===== config.mk =====
export PLATFORM = ihp-sg13g2
export DESIGN_NAME = gpr_access_ctrl
export DESIGN_NICKNAME = d
export VERILOG_FILES = /design/src/rtl/cpu_pkg.sv /design/src/rtl/gpr_operand_latch.sv /design/src/rtl/gpr_access_ctrl.sv
export SDC_FILE = /design/constraint.sdc
export NUM_CORES = 1
export LEC_CHECK = 0
export BUFFER_PORTS_ARGS = -buffer_cell sg13g2_buf_4
export CELL_PAD_IN_SITES_DETAIL_PLACEMENT = 0
export CELL_PAD_IN_SITES_GLOBAL_PLACEMENT = 1
export CORE_MARGIN = 18
export CORE_UTILIZATION = 39
export DETAILED_ROUTE_END_ITERATION = 7
export PLACE_DENSITY_LB_ADDON = 0.08
export SYNTH_ARGS = -nofsm -noshare
export SYNTH_HDL_FRONTEND = slang
export SYNTH_SLANG_ARGS = --single-unit

===== constraint.sdc =====
create_clock -name clock -period 1.5 [get_ports clock]
set_clock_uncertainty 0.1 [all_clocks]
set_input_delay 0.15 -clock clock [delete_from_list [all_inputs] [get_ports clock]]
set_output_delay 0.15 -clock clock [all_outputs]
set_load 0.03 [all_outputs]

===== src/rtl/cpu_pkg.sv =====
// Shared definitions for the CPU register-file access path: FSM encoding,
// default widths and instruction field positions.
package cpu_pkg;

  localparam int DEF_DATA_W = 32;
  localparam int DEF_ADDR_W = 5;

  localparam int RS_MSB = 25;
  localparam int RS_LSB = 21;
  localparam int RT_MSB = 20;
  localparam int RT_LSB = 16;

  localparam int ZERO_REG = 0;

  typedef enum logic [1:0] {
    ST_IDLE  = 2'd0,
    ST_WRITE = 2'd1,
    ST_READ  = 2'd2,
    ST_HOLD  = 2'd3
  } gpr_state_e;

endpackage


===== src/rtl/gpr_operand_latch.sv =====
// Capture register for operands A/B: r0 reads as zero, and a write issued in
// the same cycle as the read is forwarded into the captured value.
module gpr_operand_latch
  import cpu_pkg::*;
#(
  parameter int DATA_W = DEF_DATA_W,
  parameter int ADDR_W = DEF_ADDR_W
) (
  input  logic              clock,
  input  logic              reset_n,
  input  logic              capture,
  input  logic [ADDR_W-1:0] rs,
  input  logic [ADDR_W-1:0] rt,
  input  logic [DATA_W-1:0] gpr_a,
  input  logic [DATA_W-1:0] gpr_b,
  input  logic              fwd_en,
  input  logic [ADDR_W-1:0] fwd_num,
  input  logic [DATA_W-1:0] fwd_data,
  output logic [DATA_W-1:0] opr_a,
  output logic [DATA_W-1:0] opr_b
);

  logic [DATA_W-1:0] opr_a_q, opr_a_d;
  logic [DATA_W-1:0] opr_b_q, opr_b_d;

  function automatic logic [DATA_W-1:0] pick(
    input logic [ADDR_W-1:0] idx,
    input logic [DATA_W-1:0] rd,
    input logic              f_en,
    input logic [ADDR_W-1:0] f_num,
    input logic [DATA_W-1:0] f_data
  );
    if (idx == ADDR_W'(ZERO_REG)) return '0;
    if (f_en && (idx == f_num))   return f_data;
    return rd;
  endfunction

  always_comb begin
    opr_a_d = opr_a_q;
    opr_b_d = opr_b_q;
    if (capture) begin
      opr_a_d = pick(rs, gpr_a, fwd_en, fwd_num, fwd_data);
      opr_b_d = pick(rt, gpr_b, fwd_en, fwd_num, fwd_data);
    end
  end

  always_ff @(posedge clock or negedge reset_n) begin
    if (!reset_n) begin
      opr_a_q <= '0;
      opr_b_q <= '0;
    end else begin
      opr_a_q <= opr_a_d;
      opr_b_q <= opr_b_d;
    end
  end

  assign opr_a = opr_a_q;
  assign opr_b = opr_b_q;

endmodule


===== src/rtl/gpr_access_ctrl.sv =====
// Sequences decode reads and writeback writes onto the single register-file
// port. Optional GPR_DUAL_EN lets a write and a read share one READ cycle.
module gpr_access_ctrl
  import cpu_pkg::*;
#(
  parameter int DATA_W = DEF_DATA_W,
  parameter int ADDR_W = DEF_ADDR_W
) (
  input  logic              clock,
  input  logic              reset_n,
  input  logic              dec_valid,
  output logic              dec_ready,
  input  logic [31:0]       dec_instr,
  output logic              opr_valid,
  input  logic              opr_ready,
  output logic [DATA_W-1:0] opr_a,
  output logic [DATA_W-1:0] opr_b,
  input  logic              wb_valid,
  output logic              wb_ready,
  input  logic [ADDR_W-1:0] wb_num,
  input  logic [DATA_W-1:0] wb_data,
  output logic [ADDR_W-1:0] gpr_rs,
  output logic [ADDR_W-1:0] gpr_rt,
  input  logic [DATA_W-1:0] gpr_a,
  input  logic [DATA_W-1:0] gpr_b,
  output logic              gpr_reg_write,
  output logic [ADDR_W-1:0] gpr_num_write,
  output logic [DATA_W-1:0] gpr_data_write
);

  // Handshakes: a transfer happens on a rising edge where valid and ready are
  // both high; readies are forced low while reset_n is asserted.
  gpr_state_e        state_q, state_d;
  logic [ADDR_W-1:0] rs_q, rs_d, rt_q, rt_d;
  logic [ADDR_W-1:0] wnum_q, wnum_d;
  logic [DATA_W-1:0] wdata_q, wdata_d;
  logic              wpend_q, wpend_d;
  logic              capture;
  logic              unused_instr;

  assign unused_instr = ^{dec_instr[31:26], dec_instr[15:0]};

  always_comb begin
    state_d        = state_q;
    rs_d           = rs_q;
    rt_d           = rt_q;
    wnum_d         = wnum_q;
    wdata_d        = wdata_q;
    wpend_d        = wpend_q;
    dec_ready      = 1'b0;
    wb_ready       = 1'b0;
    opr_valid      = 1'b0;
    gpr_rs         = '0;
    gpr_rt         = '0;
    gpr_reg_write  = 1'b0;
    gpr_num_write  = '0;
    gpr_data_write = '0;
    capture        = 1'b0;
    case (state_q)
      ST_IDLE: begin
        wb_ready = reset_n;
`ifdef GPR_DUAL_EN
        dec_ready = reset_n;
`else
        dec_ready = reset_n & ~wb_valid;
`endif
        if (wb_valid && wb_ready) begin
          wnum_d  = wb_num;
          wdata_d = wb_data;
          state_d = ST_WRITE;
        end
        // Only reachable together with a write when dual issue is enabled.
        if (dec_valid && dec_ready) begin
          rs_d    = ADDR_W'(dec_instr[RS_MSB:RS_LSB]);
          rt_d    = ADDR_W'(dec_instr[RT_MSB:RT_LSB]);
          wpend_d = wb_valid;
          state_d = ST_READ;
        end
      end
      ST_WRITE: begin
        gpr_reg_write  = (wnum_q != ADDR_W'(ZERO_REG));
        gpr_num_write  = wnum_q;
        gpr_data_write = wdata_q;
        state_d        = ST_IDLE;
      end
      ST_READ: begin
        gpr_rs  = rs_q;
        gpr_rt  = rt_q;
        capture = 1'b1;
        if (wpend_q) begin
          gpr_reg_write  = (wnum_q != ADDR_W'(ZERO_REG));
          gpr_num_write  = wnum_q;
          gpr_data_write = wdata_q;
        end
        wpend_d = 1'b0;
        state_d = ST_HOLD;
      end
      ST_HOLD: begin
        opr_valid = 1'b1;
        if (opr_ready) state_d = ST_IDLE;
      end
      default: state_d = ST_IDLE;
    endcase
  end

  always_ff @(posedge clock or negedge reset_n) begin
    if (!reset_n) begin
      state_q <= ST_IDLE;
      rs_q    <= '0;
      rt_q    <= '0;
      wnum_q  <= '0;
      wdata_q <= '0;
      wpend_q <= 1'b0;
    end else begin
      state_q <= state_d;
      rs_q    <= rs_d;
      rt_q    <= rt_d;
      wnum_q  <= wnum_d;
      wdata_q <= wdata_d;
      wpend_q <= wpend_d;
    end
  end

  gpr_operand_latch #(
    .DATA_W(DATA_W),
    .ADDR_W(ADDR_W)
  ) u_operand_latch (
    .clock   (clock),
    .reset_n (reset_n),
    .capture (capture),
    .rs      (rs_q),
    .rt      (rt_q),
    .gpr_a   (gpr_a),
    .gpr_b   (gpr_b),
    .fwd_en  (wpend_q),
    .fwd_num (wnum_q),
    .fwd_data(wdata_q),
    .opr_a   (opr_a),
    .opr_b   (opr_b)
  );

endmodule


==> results by stage, run 1 <==
Drt:
- Dividing the detail-routed wire length by the instance count gives about 29 um.
- The via count of the routed design is between 5000 and 6000.
- The routed wire length is slightly below 30 mm.
- The number of detailed-route iterations in the first pass is 4.
- For this run, design rule violations remaining after detail routing come to 0.
- The amount of wire on Metal3 after detailed routing is 13.1 mm.
- The detail-routed via count per cell is ~5.5.
- The number of design-rule violations left by the first detailed-router iteration is between 200 and 300.
- Wire segments on Metal4 add up to between 300 and 400 um in the final route.
- In this run the remaining antenna-violating nets after routing total 0.
- The length of routed wiring on Metal2 is 16.0 mm.

Synth:
- The average instance area after synthesis is ~19 um2.
- The fraction of the yosys area taken by sequential cells is between 50% and 60%.
- Summed over all instances, the cell type with the most area after synthesis is dfrbpq_1.
- Sorting the synthesized cells by area gives the leading types as dfrbpq_1 53%, nand3_1 17%, mux2_1 7.5%.
- In the synthesized netlist, the cells that appear most often are 194 x nand3_1, 114 x dfrbpq_1, 67 x nand2_1.
- In the post-synthesis netlist, the cell with the most instances is nand3_1.
- The top-area cell type share of the netlist area is between 50% and 60%.
- After synthesis the netlist holds a flip-flop and latch count of ~110.
- The number of distinct library cells after synthesis is 29.
- The total number of yosys warnings is 1.
- Counting every instance in the synthesized netlist gives 556.
- The most used flip-flop cell after synthesis is dfrbpq_1.
- The post-synth net total is 694.
- The combined area of all synthesized cells is between 10000 and 15000 um2.

Floorplanning:
- The floorplan has between 40 and 50 rows.
- The floorplan step defined a die boundary enclosing 40500 um2.
- Measured along the y axis, the die boundary spans 201 um.
- For this floorplan the total number of well-tap instances is 0.
- The starting utilization of the core area is between 30 and 40%.
- The horizontal die dimension is around 200 um.
- Pin placement for this block handled 253 I/O pins.
- The core footprint is 26800 um2.

Critical path:
- The largest single stage delay on the critical path is 0.19 ns.
- The path type of the worst setup path is reg -> out.
- The signal on the critical path passes through inv_2, nor2_2, a21oi_2, buf_8, buf_2, nor2b_1, buf_4.
- Along the worst path, the maximum fanout reaches 8.
- STA classifies the critical path startpoint as a register.
- STA classifies the critical path endpoint as a primary output.
- The slowest library cell on the worst path is dfrbpq_2.
- The arrival time at the worst endpoint is between 1 and 1.5 ns.
- The endpoint required time on the critical path is approximately 1.3 ns.

STA:
- The maximum achievable frequency is between 0.7 and 0.8 GHz.
- The final hold violation count is 0.
- In the final timing run, aggregate negative setup slack is 0 ns.
- Of the available clock period, the critical path in the final layout requires between 90% and 100%.
- Setup violations remaining at the end of the flow were counted as 0.
- The worst slew slack as a fraction of its limit is between 80% and 90%.
- Setup repair after global routing could not meet its margin everywhere.
- For the pin with the worst max-slew slack, the measured transition is around 0.31 ns.
- The minimum clock period is between 1 and 1.5 ns.
- The number of max-fanout violations in the final report was 1.
- Final hold analysis gives a worst-case slack of 0.0679 ns.
- The final-report max-slew violation count is 0.

Clocking:
- The root cell of the clock tree is buf_8.
- The H-tree generated during clock tree synthesis spans 5 levels.
- The clock net in this run drives a total of approximately 110 sinks.
- The clock-pin slew reported for the worst setup and hold paths after clock tree synthesis is around 0.03 ns.
- The number of clock buffers added by TritonCTS is 49.
- The CTS tree is done.
- The clock tree buffer depth is 3.
- The clock latency at the later pin of the worst-skew pair is about 0.36 ns.

Cells and area:
- In the final layout, flip-flops and latches occupy between 5000 and 6000 um2.
- The finished cells cover ~17000 um2.
- For this run, the post-layout net count is 1146.
- The area growth from synthesis to final layout is 62.9%.
- Cells fill between 60% and 70% of the core in the end.
- The fraction of layout cells with a size suffix above 1 is about a third.
- The filler cells instantiated in the layout total 1261.
- The multi-input combinational cells in the finished layout cover a total of around 4000 um2.
- The number of antenna diodes in the final layout is 0.

Global route:
- The global-route wire length before repair is between 40 and 50 mm.
- The via count of the first global-routing pass is ~6000.
- The maximum number of pins on one net before global-route repair is 17.
- The initial antenna violation count is 0.
- Global routing consumed, over all layers together, roughly a tenth of the routing resources.
- The total overflow left after global routing is 0.

Power and ir drop:
- The total power divided by cell area is roughly 1000 nW/um2.
- Summed over all cells, the static leakage comes to ~800 nW.
- The worst vdd rail ir drop is roughly 13 mV.

Place:
- Detailed placement ended at an HPWL of ~23 mm.
- The final estimated routing congestion in global placement is approximately 0.57.
- During placement, the flow inserted port buffers numbering 230.
- The placement-stage cell area is 13700 um2.

Flow run:
- The number of max-cap violations is 0.

Hold path:
- The type of the tightest min-delay check is in -> reg.

Run status:
- The run finished, with violations left.
- The final reports fail on max-fanout violations.
## worst max-delay path, delay by kind of cell (launching register included)
| kind | cells | cell delay, ns |
|---|---|---|
| AOI/OAI and AO/OA | 1 | 0.09 |
| buffers and inverters | 4 | 0.37 |
| DFF | 1 | 0.19 |
| and+or+nand+nor | 2 | 0.15 |
## per-stage QoR
step | worst slack (ns) | total power [mW] | instances
after floorplan | 0.329 | 10.3 | 556
after global placement | 0.0610 | 12.4 | 836
after detailed placement | 0.0170 | 12.5 | 836
after CTS | 0.0268 | 17.3 | 1020
after global routing | -0.0190 | 18.0 | 1020
final | 0.0758 | 17.2 | 1020
## routing by layer
metal	up-vias	GRT usage, %	share of wire (%)
Metal5	-	0	0
Metal4	0	0.0876	1.3
Metal3	70	15.5	44
Metal2	2553	24.2	54
Metal1	2939	-	-
## area by class of cell
| class | count | share of cell area [%] |
|---|---|---|
| clock buffer | 49 | 8.68 |
| clock inverter | 14 | 0.440 |
| multi-input combinational | 389 | 23.0 |
| inverter | 5 | 0.168 |
| timing repair buffer | 449 | 35.5 |
| sequential | 114 | 32.3 |
## cell families (layout without fill, tap and decap cells)
group                  count (synthesis)  after routing  share of synthesized area, %
XOR/XNOR                              10             10                          1.36
buffers and inverters                 53            517                          10.4
flip-flops                           114            114                          52.5
multiplexers                          45             45                          7.69
AND/OR/NAND/NOR                      325            325                          27.1
AO/OA/AOI/OAI                          9              9                         0.904
## worst paths after layout
kind / from / end / slack, ns / depth (start not counted)
max: state_q[1] / gpr_num_write[0] / 0.08 / 7
min: wb_valid / state_q[0] / 0.07 / 4
max reg2reg: wnum_q[0] / u_operand_latch.opr_a[15] / 0.10 / 6
min reg2reg: u_operand_latch.opr_a[8] / u_operand_latch.opr_a[8] / 0.20 / 2
max in group asynchronous: reset_n / u_operand_latch.opr_b[16] / 0.23 / 6
min in group asynchronous: reset_n / state_q[0] / 0.28 / 2
## layout by cell type, fill, tap and decap left out, types with 2 or more instances in the layout
cell / instances
dfrbpq_1: 112
nor2_1: 3
nor2b_2: 5
buf_16: 16
buf_1: 72
buf_4: 238
nor3_2: 2
buf_2: 18
xnor2_1: 2
a21oi_2: 4
dfrbpq_2: 2
and2_1: 9
dlygate4sd3_1: 117
nand3_1: 194
nand2_1: 67
mux2_1: 44
nor4_1: 2
xor2_1: 8
buf_8: 37
o21ai_1: 3
inv_1: 18
nor2b_1: 34
nor4_2: 3
## power by group
part,internal (mW),switching [mW],total [mW]
Sequential,6.15,0.798,6.95
Clock,3.18,1.24,4.42
Combinational,2.87,3.01,5.87
Total,12.2,5.04,17.2
## state kept, by name, summed over array words and instances (netlist names)
| name | cells |
|---|---|
| state_q | 2 |
| wdata_q | 32 |
| wnum_q | 5 |
| wpend_q | 1 |
| u_operand_latch.opr_a | 32 |
| u_operand_latch.opr_b | 32 |
| rs_q | 5 |
| rt_q | 5 |
## timing repair
action / 4_1_cts / 5_1_grt
pin swaps: 1 / 0
setup buffers: 4 / 0
hold buffers: 117 / 0
endpoints found under the hold margin: 116 / 0
endpoints found under the setup margin: 29 / 42
resized for setup: 11 / 12
(Power assumes the default switching activity.)
==> run 2, diff against run 1 <==
==> constraint.sdc (replaced) <==
create_clock -name clock -period 1.5 [get_ports clock]
set_clock_uncertainty 0.1 [all_clocks]
set_input_delay 0.3 -clock clock [delete_from_list [all_inputs] [get_ports clock]]
set_output_delay 0.3 -clock clock [all_outputs]
set_load 0.03 [all_outputs]
==> run 2 against run 1 <==
Effect of this change:
- the flow finishes with violations (max-fanout violations, negative setup slack)
- final cell count shrank 9.6%
- non-clock buffer count down 98
- sequential share of layout area rose by 1.8 points
- sequential cell count unchanged
- largest cell class is now flip-flops and latches
- highest routed layer unchanged
==> results by stage, run 2 (synthesis results as in run 1) <==
Critical path:
- The first element of the critical path is state_q[1].
- The destination of the critical timing path is gpr_reg_write.
- The worst setup path is captured at a primary output.
- The worst setup path is launched from a register.
- The critical path's largest stage delay is around 0.20 ns.
- The critical path is of the reg -> out type.
- The total stage count of the critical path is 7.
- At the worst endpoint, the required time is ~1.1 ns.
- The number of cells on the worst reg-to-reg path is 6.
- The endpoint identified for the worst register-to-register timing path is u_operand_latch.opr_b[13].
- The worst register-to-register path begins at wnum_q[1].
- The kind of cell adding the most delay to the critical path is buffers and inverters.
- Setup slack on the worst reg-to-reg path comes out at 0.04 ns.
- The combined buffer and inverter count along the critical path is 4.
- The slowest library cell on the worst path is dfrbpq_2.
- Data on the critical path arrives at its endpoint at between 1 and 1.5 ns.
- The critical path goes through inv_2, nor2_2, a21oi_2, buf_8, buf_16, a21oi_2, buf_8.
- Of all nets on the critical path, the largest fanout is 4.

Clocking:
- The CTS tree is done.
- The CTS sink count is 114.
- The cell sitting at the root of the clock tree is a buf_8.
- For the worst-skew pair, the clock arrives at the later sink with an insertion delay of ~0.37 ns.
- The clock tree buffer depth is 3.
- The total CTS buffers is 49.
- The number of levels the H-tree was split into is 5.
- The clock-pin slew reported for the worst setup and hold paths after clock tree synthesis is roughly 0.02 ns.

Cells and area:
- Relative to the synthesized area, the layout overhead comes to 54.4%.
- The total area of multi-input combinational cells is 4100 um2.
- Leaving out fill and tap cells, the most frequent cells in the layout are 199 x buf_4, 194 x nand3_1, 112 x dfrbpq_1, 80 x buf_8, 74 x buf_1.
- The sequential cell area is 5590 um2.
- The most common cell after layout, fill and taps aside is buf_4.
- At the end of the flow, the number of nets in the layout was around 1000.
- The post-route netlist has between 30% and 40% of its cells at a drive strength greater than 1.
- The final standard cell area without fillers is between 15000 and 20000 um2.
- The total of fill cells in the finished design is ~1400.
- The repair_antennas step left the layout with diodes totalling 0.

STA:
- The worst path setup slack after routing is -0.0564 ns.
- The final hold violation count came to 0.
- The final cycle utilization of the critical path is 104%.
- Measured against its own limit, the worst slew margin works out to 88.8%.
- The count of endpoints failing setup in the final report is 37.
- The routed design could run at a clock period as short as around 1.6 ns.
- The number of max-fanout violations in the final report came to 1.
- Based on the critical path, the design can be clocked at up to ~0.64 GHz.
- The final-report max-slew violation count was 0.
- Setup repair after global routing could not meet its margin everywhere.
- The minimum hold slack is around 0.026 ns.
- The final setup TNS is -1.36 ns.
- The measured slew at the worst slew-check pin is between 0.2 and 0.3 ns.

Floorplanning:
- The die covers between 40000 and 50000 um2.
- The core footprint is 26800 um2.
- The number of tap cells added at floorplan is 0.
- The height of the chip is just over 200 um.
- From left edge to right edge, the die measures between 200 and 250 um.
- The initial utilization of the core area, before any placement, comes to between 30% and 40%.
- The I/O pin total is 253.
- In this run the core area contains 43 standard-cell rows.

Global route:
- The maximum number of pins on one net before global-route repair is 17.
- The global-route wire length before repair is 42.6 mm.
- The overall routing resource usage is a little under a tenth.
- The total grt overflow is 0.
- The initial antenna violation count came to 0.
- The via count of the first global-routing pass is 5651.

Drt:
- After detailed routing, the average wire length per cell comes to around 31 um.
- The number of detailed-route iterations in the first pass is 4.
- For this block, the routed nets add up to 29.0 mm of wire.
- The routed length on Metal4 is roughly 270 um.
- After the first detailed-routing iteration, the DRC count stood at ~260.
- The routed layout has between 5000 and 6000 vias.
- For this run, design rule violations remaining after detail routing come to 0.
- In the final routing, the length of wire on Metal2 measures between 15 and 20 mm.
- The remaining number of nets flagged by the antenna check after routing is 0.
- After detailed routing, the Metal3 layer carries between 10 and 15 mm of wire.
- Using the TritonRoute via totals, the vias-per-cell ratio works out to around 5.6.

Place:
- The worst-case setup slack after placement is approximately 0.031 ns.
- In this run the cell area measured after placement is between 10000 and 15000 um2.
- The count of buffers inserted at the top-level ports is between 200 and 250.
- The final estimated routing congestion in global placement is between 0.5 and 0.6.
- The final HPWL from detailed placement is 23.2 mm.

Power and ir drop:
- The worst-case IR drop observed on VDD is about 16 mV.
- Dividing total power by cell area gives a power density of between 1000 and 1500 nW/um2.
- The design draws between 15 and 20 mW.
- The leakage power figure is 819 nW.

Run status:
- The final reports fail on max-fanout violations, negative setup slack.
- The flow ran to the end, but the final reports show violations.

Hold path:
- The type of the tightest min-delay check is in -> reg.

Flow run:
- The number of max-cap violations is 0.
-- run 2: changes by cell type in the layout (fill, tap and decap cells not counted), sizes merged --
cell         before  now
dlygate4sd3     117   12
buf             381  388
-- run 2: stage by stage --
step                util, %  std cells
floorplan                 -        556
global placement       51.5        838
detailed placement     51.5        838
CTS                    60.4        911
global route           61.3        922
finish                 61.3        922
-- run 2: worst min-delay path by stage --
stage	from	endpoint	slack, ns	cells past startpoint
2_1_floorplan	wpend_q	wpend_q	0.20	1
3_3_place_gp	u_operand_latch.opr_a[27]	u_operand_latch.opr_a[27]	0.19	2
3_5_place_dp	u_operand_latch.opr_a[25]	u_operand_latch.opr_a[25]	0.20	2
4_1_cts	wb_data[9]	wdata_q[9]	0.0003	2
5_1_grt	dec_instr[21]	rs_q[0]	0.0004	2
6_report	wb_data[23]	wdata_q[23]	0.03	2
-- run 2: repair_timing --
action,in CTS,in global routing
setup buffers,7,3
gates resized for setup,101,11
pin swaps,2,3
hold endpoints to repair,4,8
hold buffers,4,8
endpoints found under the setup margin,49,86
-- run 2: area by class of cell --
cell class,instances,area share [%]
flip-flops and latches,114,34.0
multi-input cells,389,25.0
clock inverters,14,0.464
clock buffers,49,9.16
inverters,5,0.177
repair buffers,351,31.2
-- run 2: worst reg2reg max path, stage by stage, from the launching register on --
cell      delay (ns)
dfrbpq_1        0.22
xor2_1          0.13
nor4_2          0.17
and3_1          0.33
buf_2           0.17
nand3_1         0.13
nand3_1         0.07
-- run 2: report_power, final --
group,switching (mW),internal [mW],total (mW)
Sequential,0.782,6.15,6.93
Clock,1.23,3.18,4.41
Combinational,3.17,3.50,6.67
-- run 2: routing by layer --
layer	vias up	GRT usage, %	share of wire [%]
Metal1	2744	-	-
Metal2	2362	23.9	55
Metal3	47	15.0	44
Metal4	0	0.153	0.94
Metal5	-	0	0
==> run 3, diff against run 2 <==
- PLACE_DENSITY: unset -> 0.86
- PLACE_DENSITY_LB_ADDON: 0.08 -> unset
==> run 3 against run 2 <==
Effect of this change:
- the run still ends with max-fanout violations, negative setup slack unresolved
- utilization rose by 2.5 points
- largest cell class is now buffers
- non-clock buffer count rose by 51
- count of clock-buffer cells in the layout unchanged
- final area up 4.1%
- critical path type unchanged
==> results by stage, run 3 (synthesis results as in run 1) <==
Global route:
- The total grt overflow is 0.
- The most used routing layer in global routing is Metal2.
- Entering global routing, the biggest net connects 17 pins.
- The Metal2 routing resource usage after global routing is 23.7%.
- The initial antenna violation count is 0.
- Global routing consumed, on the Metal3 layer, roughly 15% of the routing resources.
- The global-route wire length before repair is between 40 and 50 mm.
- The via count of the first global-routing pass is 5755.
- The overall routing resource usage is under 10%.
- The fraction of Metal4 tracks used by global routing is less than 1%.

Critical path:
- Along the worst path, the maximum fanout reaches 8.
- The endpoint of the worst register-to-register path is u_operand_latch.opr_b[5].
- The register-to-register path setup slack is around 0.050 ns.
- The endpoint required time on the critical path is about 1.1 ns.
- By startpoint and endpoint, the worst setup path is classified as reg -> out.
- STA puts the critical path data arrival time at 1.21 ns.
- The number of cells on the worst reg-to-reg path is 8.
- The type of element capturing the critical path is a primary output.
- The worst register-to-register path begins at wnum_q[4].
- The worst setup path is launched from a register.

Power and ir drop:
- Across the VDD grid, the largest voltage drop is slightly above 10 mV.
- In this run switching power makes up about 30% of total power.
- Internal power comes to between 10 and 15 mW.
- In this run, flip-flops and latches consume between 30% and 40% of the power.
- For this design the static power due to leakage is ~800 nW.
- The overall power after layout is about 18 mW.
- The combinational power share is a little under two fifths.
- Per report_power, the clock group accounts for 24.7% of the total.
- The analysis attributes to net switching a power of 5.30 mW.
- The total power divided by cell area is about 1100 nW/um2.

Clocking:
- For the worst-skew pair, the clock arrives at the later sink with an insertion delay of between 0.3 and 0.4 ns.
- After clock tree synthesis, the clock-pin slew on the worst setup and hold paths is around 0.02 ns.
- The CTS sink count is 114.
- TritonCTS built the clock tree.
- The clock tree buffer depth is 3.
- The root cell of the clock tree is buf_8.
- The H-tree was split into 5 levels.
- Counting the buffers created by CTS gives 49.

Place:
- Prior to clock tree synthesis, the placed netlist has a worst setup slack of ~0.037 ns.
- The congestion estimate from routability-driven global placement came to between 0.5 and 0.6.
- The placement-stage cell area is 13800 um2.
- Input and output buffers added on the ports amount to 230.
- The final HPWL from detailed placement is approximately 23 mm.
- The number of placed instances, taps included, is 839.

Cells and area:
- The number of antenna diodes is 0.
- The total of fill cells in the finished design is around 1200.
- The most common cell after layout, fill and taps aside is buf_4.
- From synthesis to final layout, the design area changed by 60.7%.
- The post-route netlist has ~39% of its cells at a drive strength greater than 1.
- Once layout is done, the placed cells without fillers occupy between 15000 and 20000 um2.
- Across the whole layout, storage elements account for around 5600 um2.
- The total area of multi-input combinational cells is about 4000 um2.
- At the end of the flow, the number of nets in the layout was approximately 1100.
- The final instance count without filler cells is about 970.
- The top cell types in the final layout, fill and taps aside, are 205 x buf_4, 194 x nand3_1, 112 x dfrbpq_1, 78 x buf_8, 70 x buf_1.

Run status:
- The run finished, with violations left.
- The checks that failed: max-fanout violations, negative setup slack.

Hold path:
- The type of the tightest min-delay check is in -> reg.
- The worst-case hold path end point is u_operand_latch.opr_b[17].
- The worst min-delay path startpoint is gpr_b[17].
- The instance count along the most critical hold path is 3.

STA:
- The number of max-fanout violations in the final report is 1.
- Setup repair after global routing could not meet its margin everywhere.
- Counting I/O delays and the setup requirement, the final critical path takes roughly 1.6 ns.
- In the finished design, the share of the clock period the worst path needs comes to 107%.
- The count of endpoints failing setup in the final report is 48.
- The maximum achievable frequency is between 0.6 and 0.7 GHz.
- The measured slew at the worst slew-check pin is between 0.2 and 0.3 ns.
- The worst path setup slack after routing is -0.105 ns.
- The final hold violation count is 0.
- The worst slew slack as a fraction of its limit is 89.3%.
- Setup total negative slack on the finished layout was measured at -2.98 ns.
- The final-report max-slew violation count was 0.

Floorplanning:
- The core footprint is 26800 um2.
- From bottom edge to top edge, the die measures a little over 200 um.
- In this run the count of I/O pins placed on the die edge is 253.
- The number of tap cells added at floorplan is 0.
- The horizontal die dimension is slightly above 200 um.
- The die covers slightly above 40000 um2.
- Row generation in the floorplan step produced 43 rows.
- The starting utilization of the core area is about 40%.

Drt:
- In this run, the number of DRC markers left after iteration 0 of detailed routing was about 380.
- The routed wire length is ~31 mm.
- The number of detailed-route iterations in the first pass is 4.
- After detailed routing, the average wire length per cell comes to 31.7 um.
- Using the TritonRoute via totals, the vias-per-cell ratio works out to about 5.8.
- For this run, design rule violations remaining after detail routing come to 0.
- The remaining number of nets flagged by the antenna check after routing is 0.
- Across all layers, the routed design uses between 5000 and 6000 vias.

Flow run:
- Max-cap violations in this run came to 0.
## run 3: cell types whose count changed in the layout (fill, tap and decap cells not counted), sizes merged
| cell | before | now |
|---|---|---|
| dlygate4sd3 | 12 | 56 |
| buf | 388 | 395 |
## run 3: repair_timing
item / CTS / global route
setup endpoints to repair: 49 / 66
pin swaps: 2 / 4
setup buffers: 7 / 9
gates resized for setup: 76 / 29
hold endpoints to repair: 9 / 47
hold buffers: 9 / 47
## run 3: worst max path at each step
stage | start | to | cells after the start
after CTS | state_q[1] | gpr_data_write[17] | 7
after floorplan | state_q[1] | gpr_data_write[15] | 6
after global placement | wnum_q[4] | u_operand_latch.opr_b[9] | 7
final | state_q[1] | gpr_num_write[3] | 7
after detailed placement | wnum_q[4] | u_operand_latch.opr_b[12] | 7
after global routing | state_q[1] | gpr_data_write[28] | 7
## run 3: worst max-delay path: stages, from the launching register on
cell and delay [ns]:
dfrbpq_2 0.20, inv_4 0.03, nor2_2 0.08, a21oi_2 0.12, buf_8 0.13, buf_8 0.09
nor2_1 0.06, buf_4 0.12
## run 3: layout make-up
cell class	instances	area share, %
timing repair buffer	402	34.0
multi-input combinational	389	23.9
clock inverter	14	0.446
clock buffer	49	8.80
sequential	114	32.7
inverter	5	0.191
## run 3: power groups by stage
stage	sequential [mW]	clock (mW)	combinational, mW
finish	6.98	4.46	6.64
global route	7.13	4.66	7.05
CTS	6.98	4.48	6.29
detailed placement	6.99	0	5.55
global placement	6.94	0	5.46
floorplan	7.38	0	2.88
## run 3: layer usage
layer | share of wire (%) | vias to the layer above | wire (um)
Metal1 | - | 2838 | -
Metal2 | 54 | 2683 | 16600
Metal3 | 43 | 171 | 13200
Metal4 | 3.4 | 0 | 1060
Metal5 | 0 | - | 0
## run 3: through the flow
stage	util, %	hold slack (ns)
floorplan	-	0.196
global placement	51.5	0.194
detailed placement	51.5	0.199
CTS	60.1	0.000368
global route	63.9	-0.0254
finish	63.9	0.0198
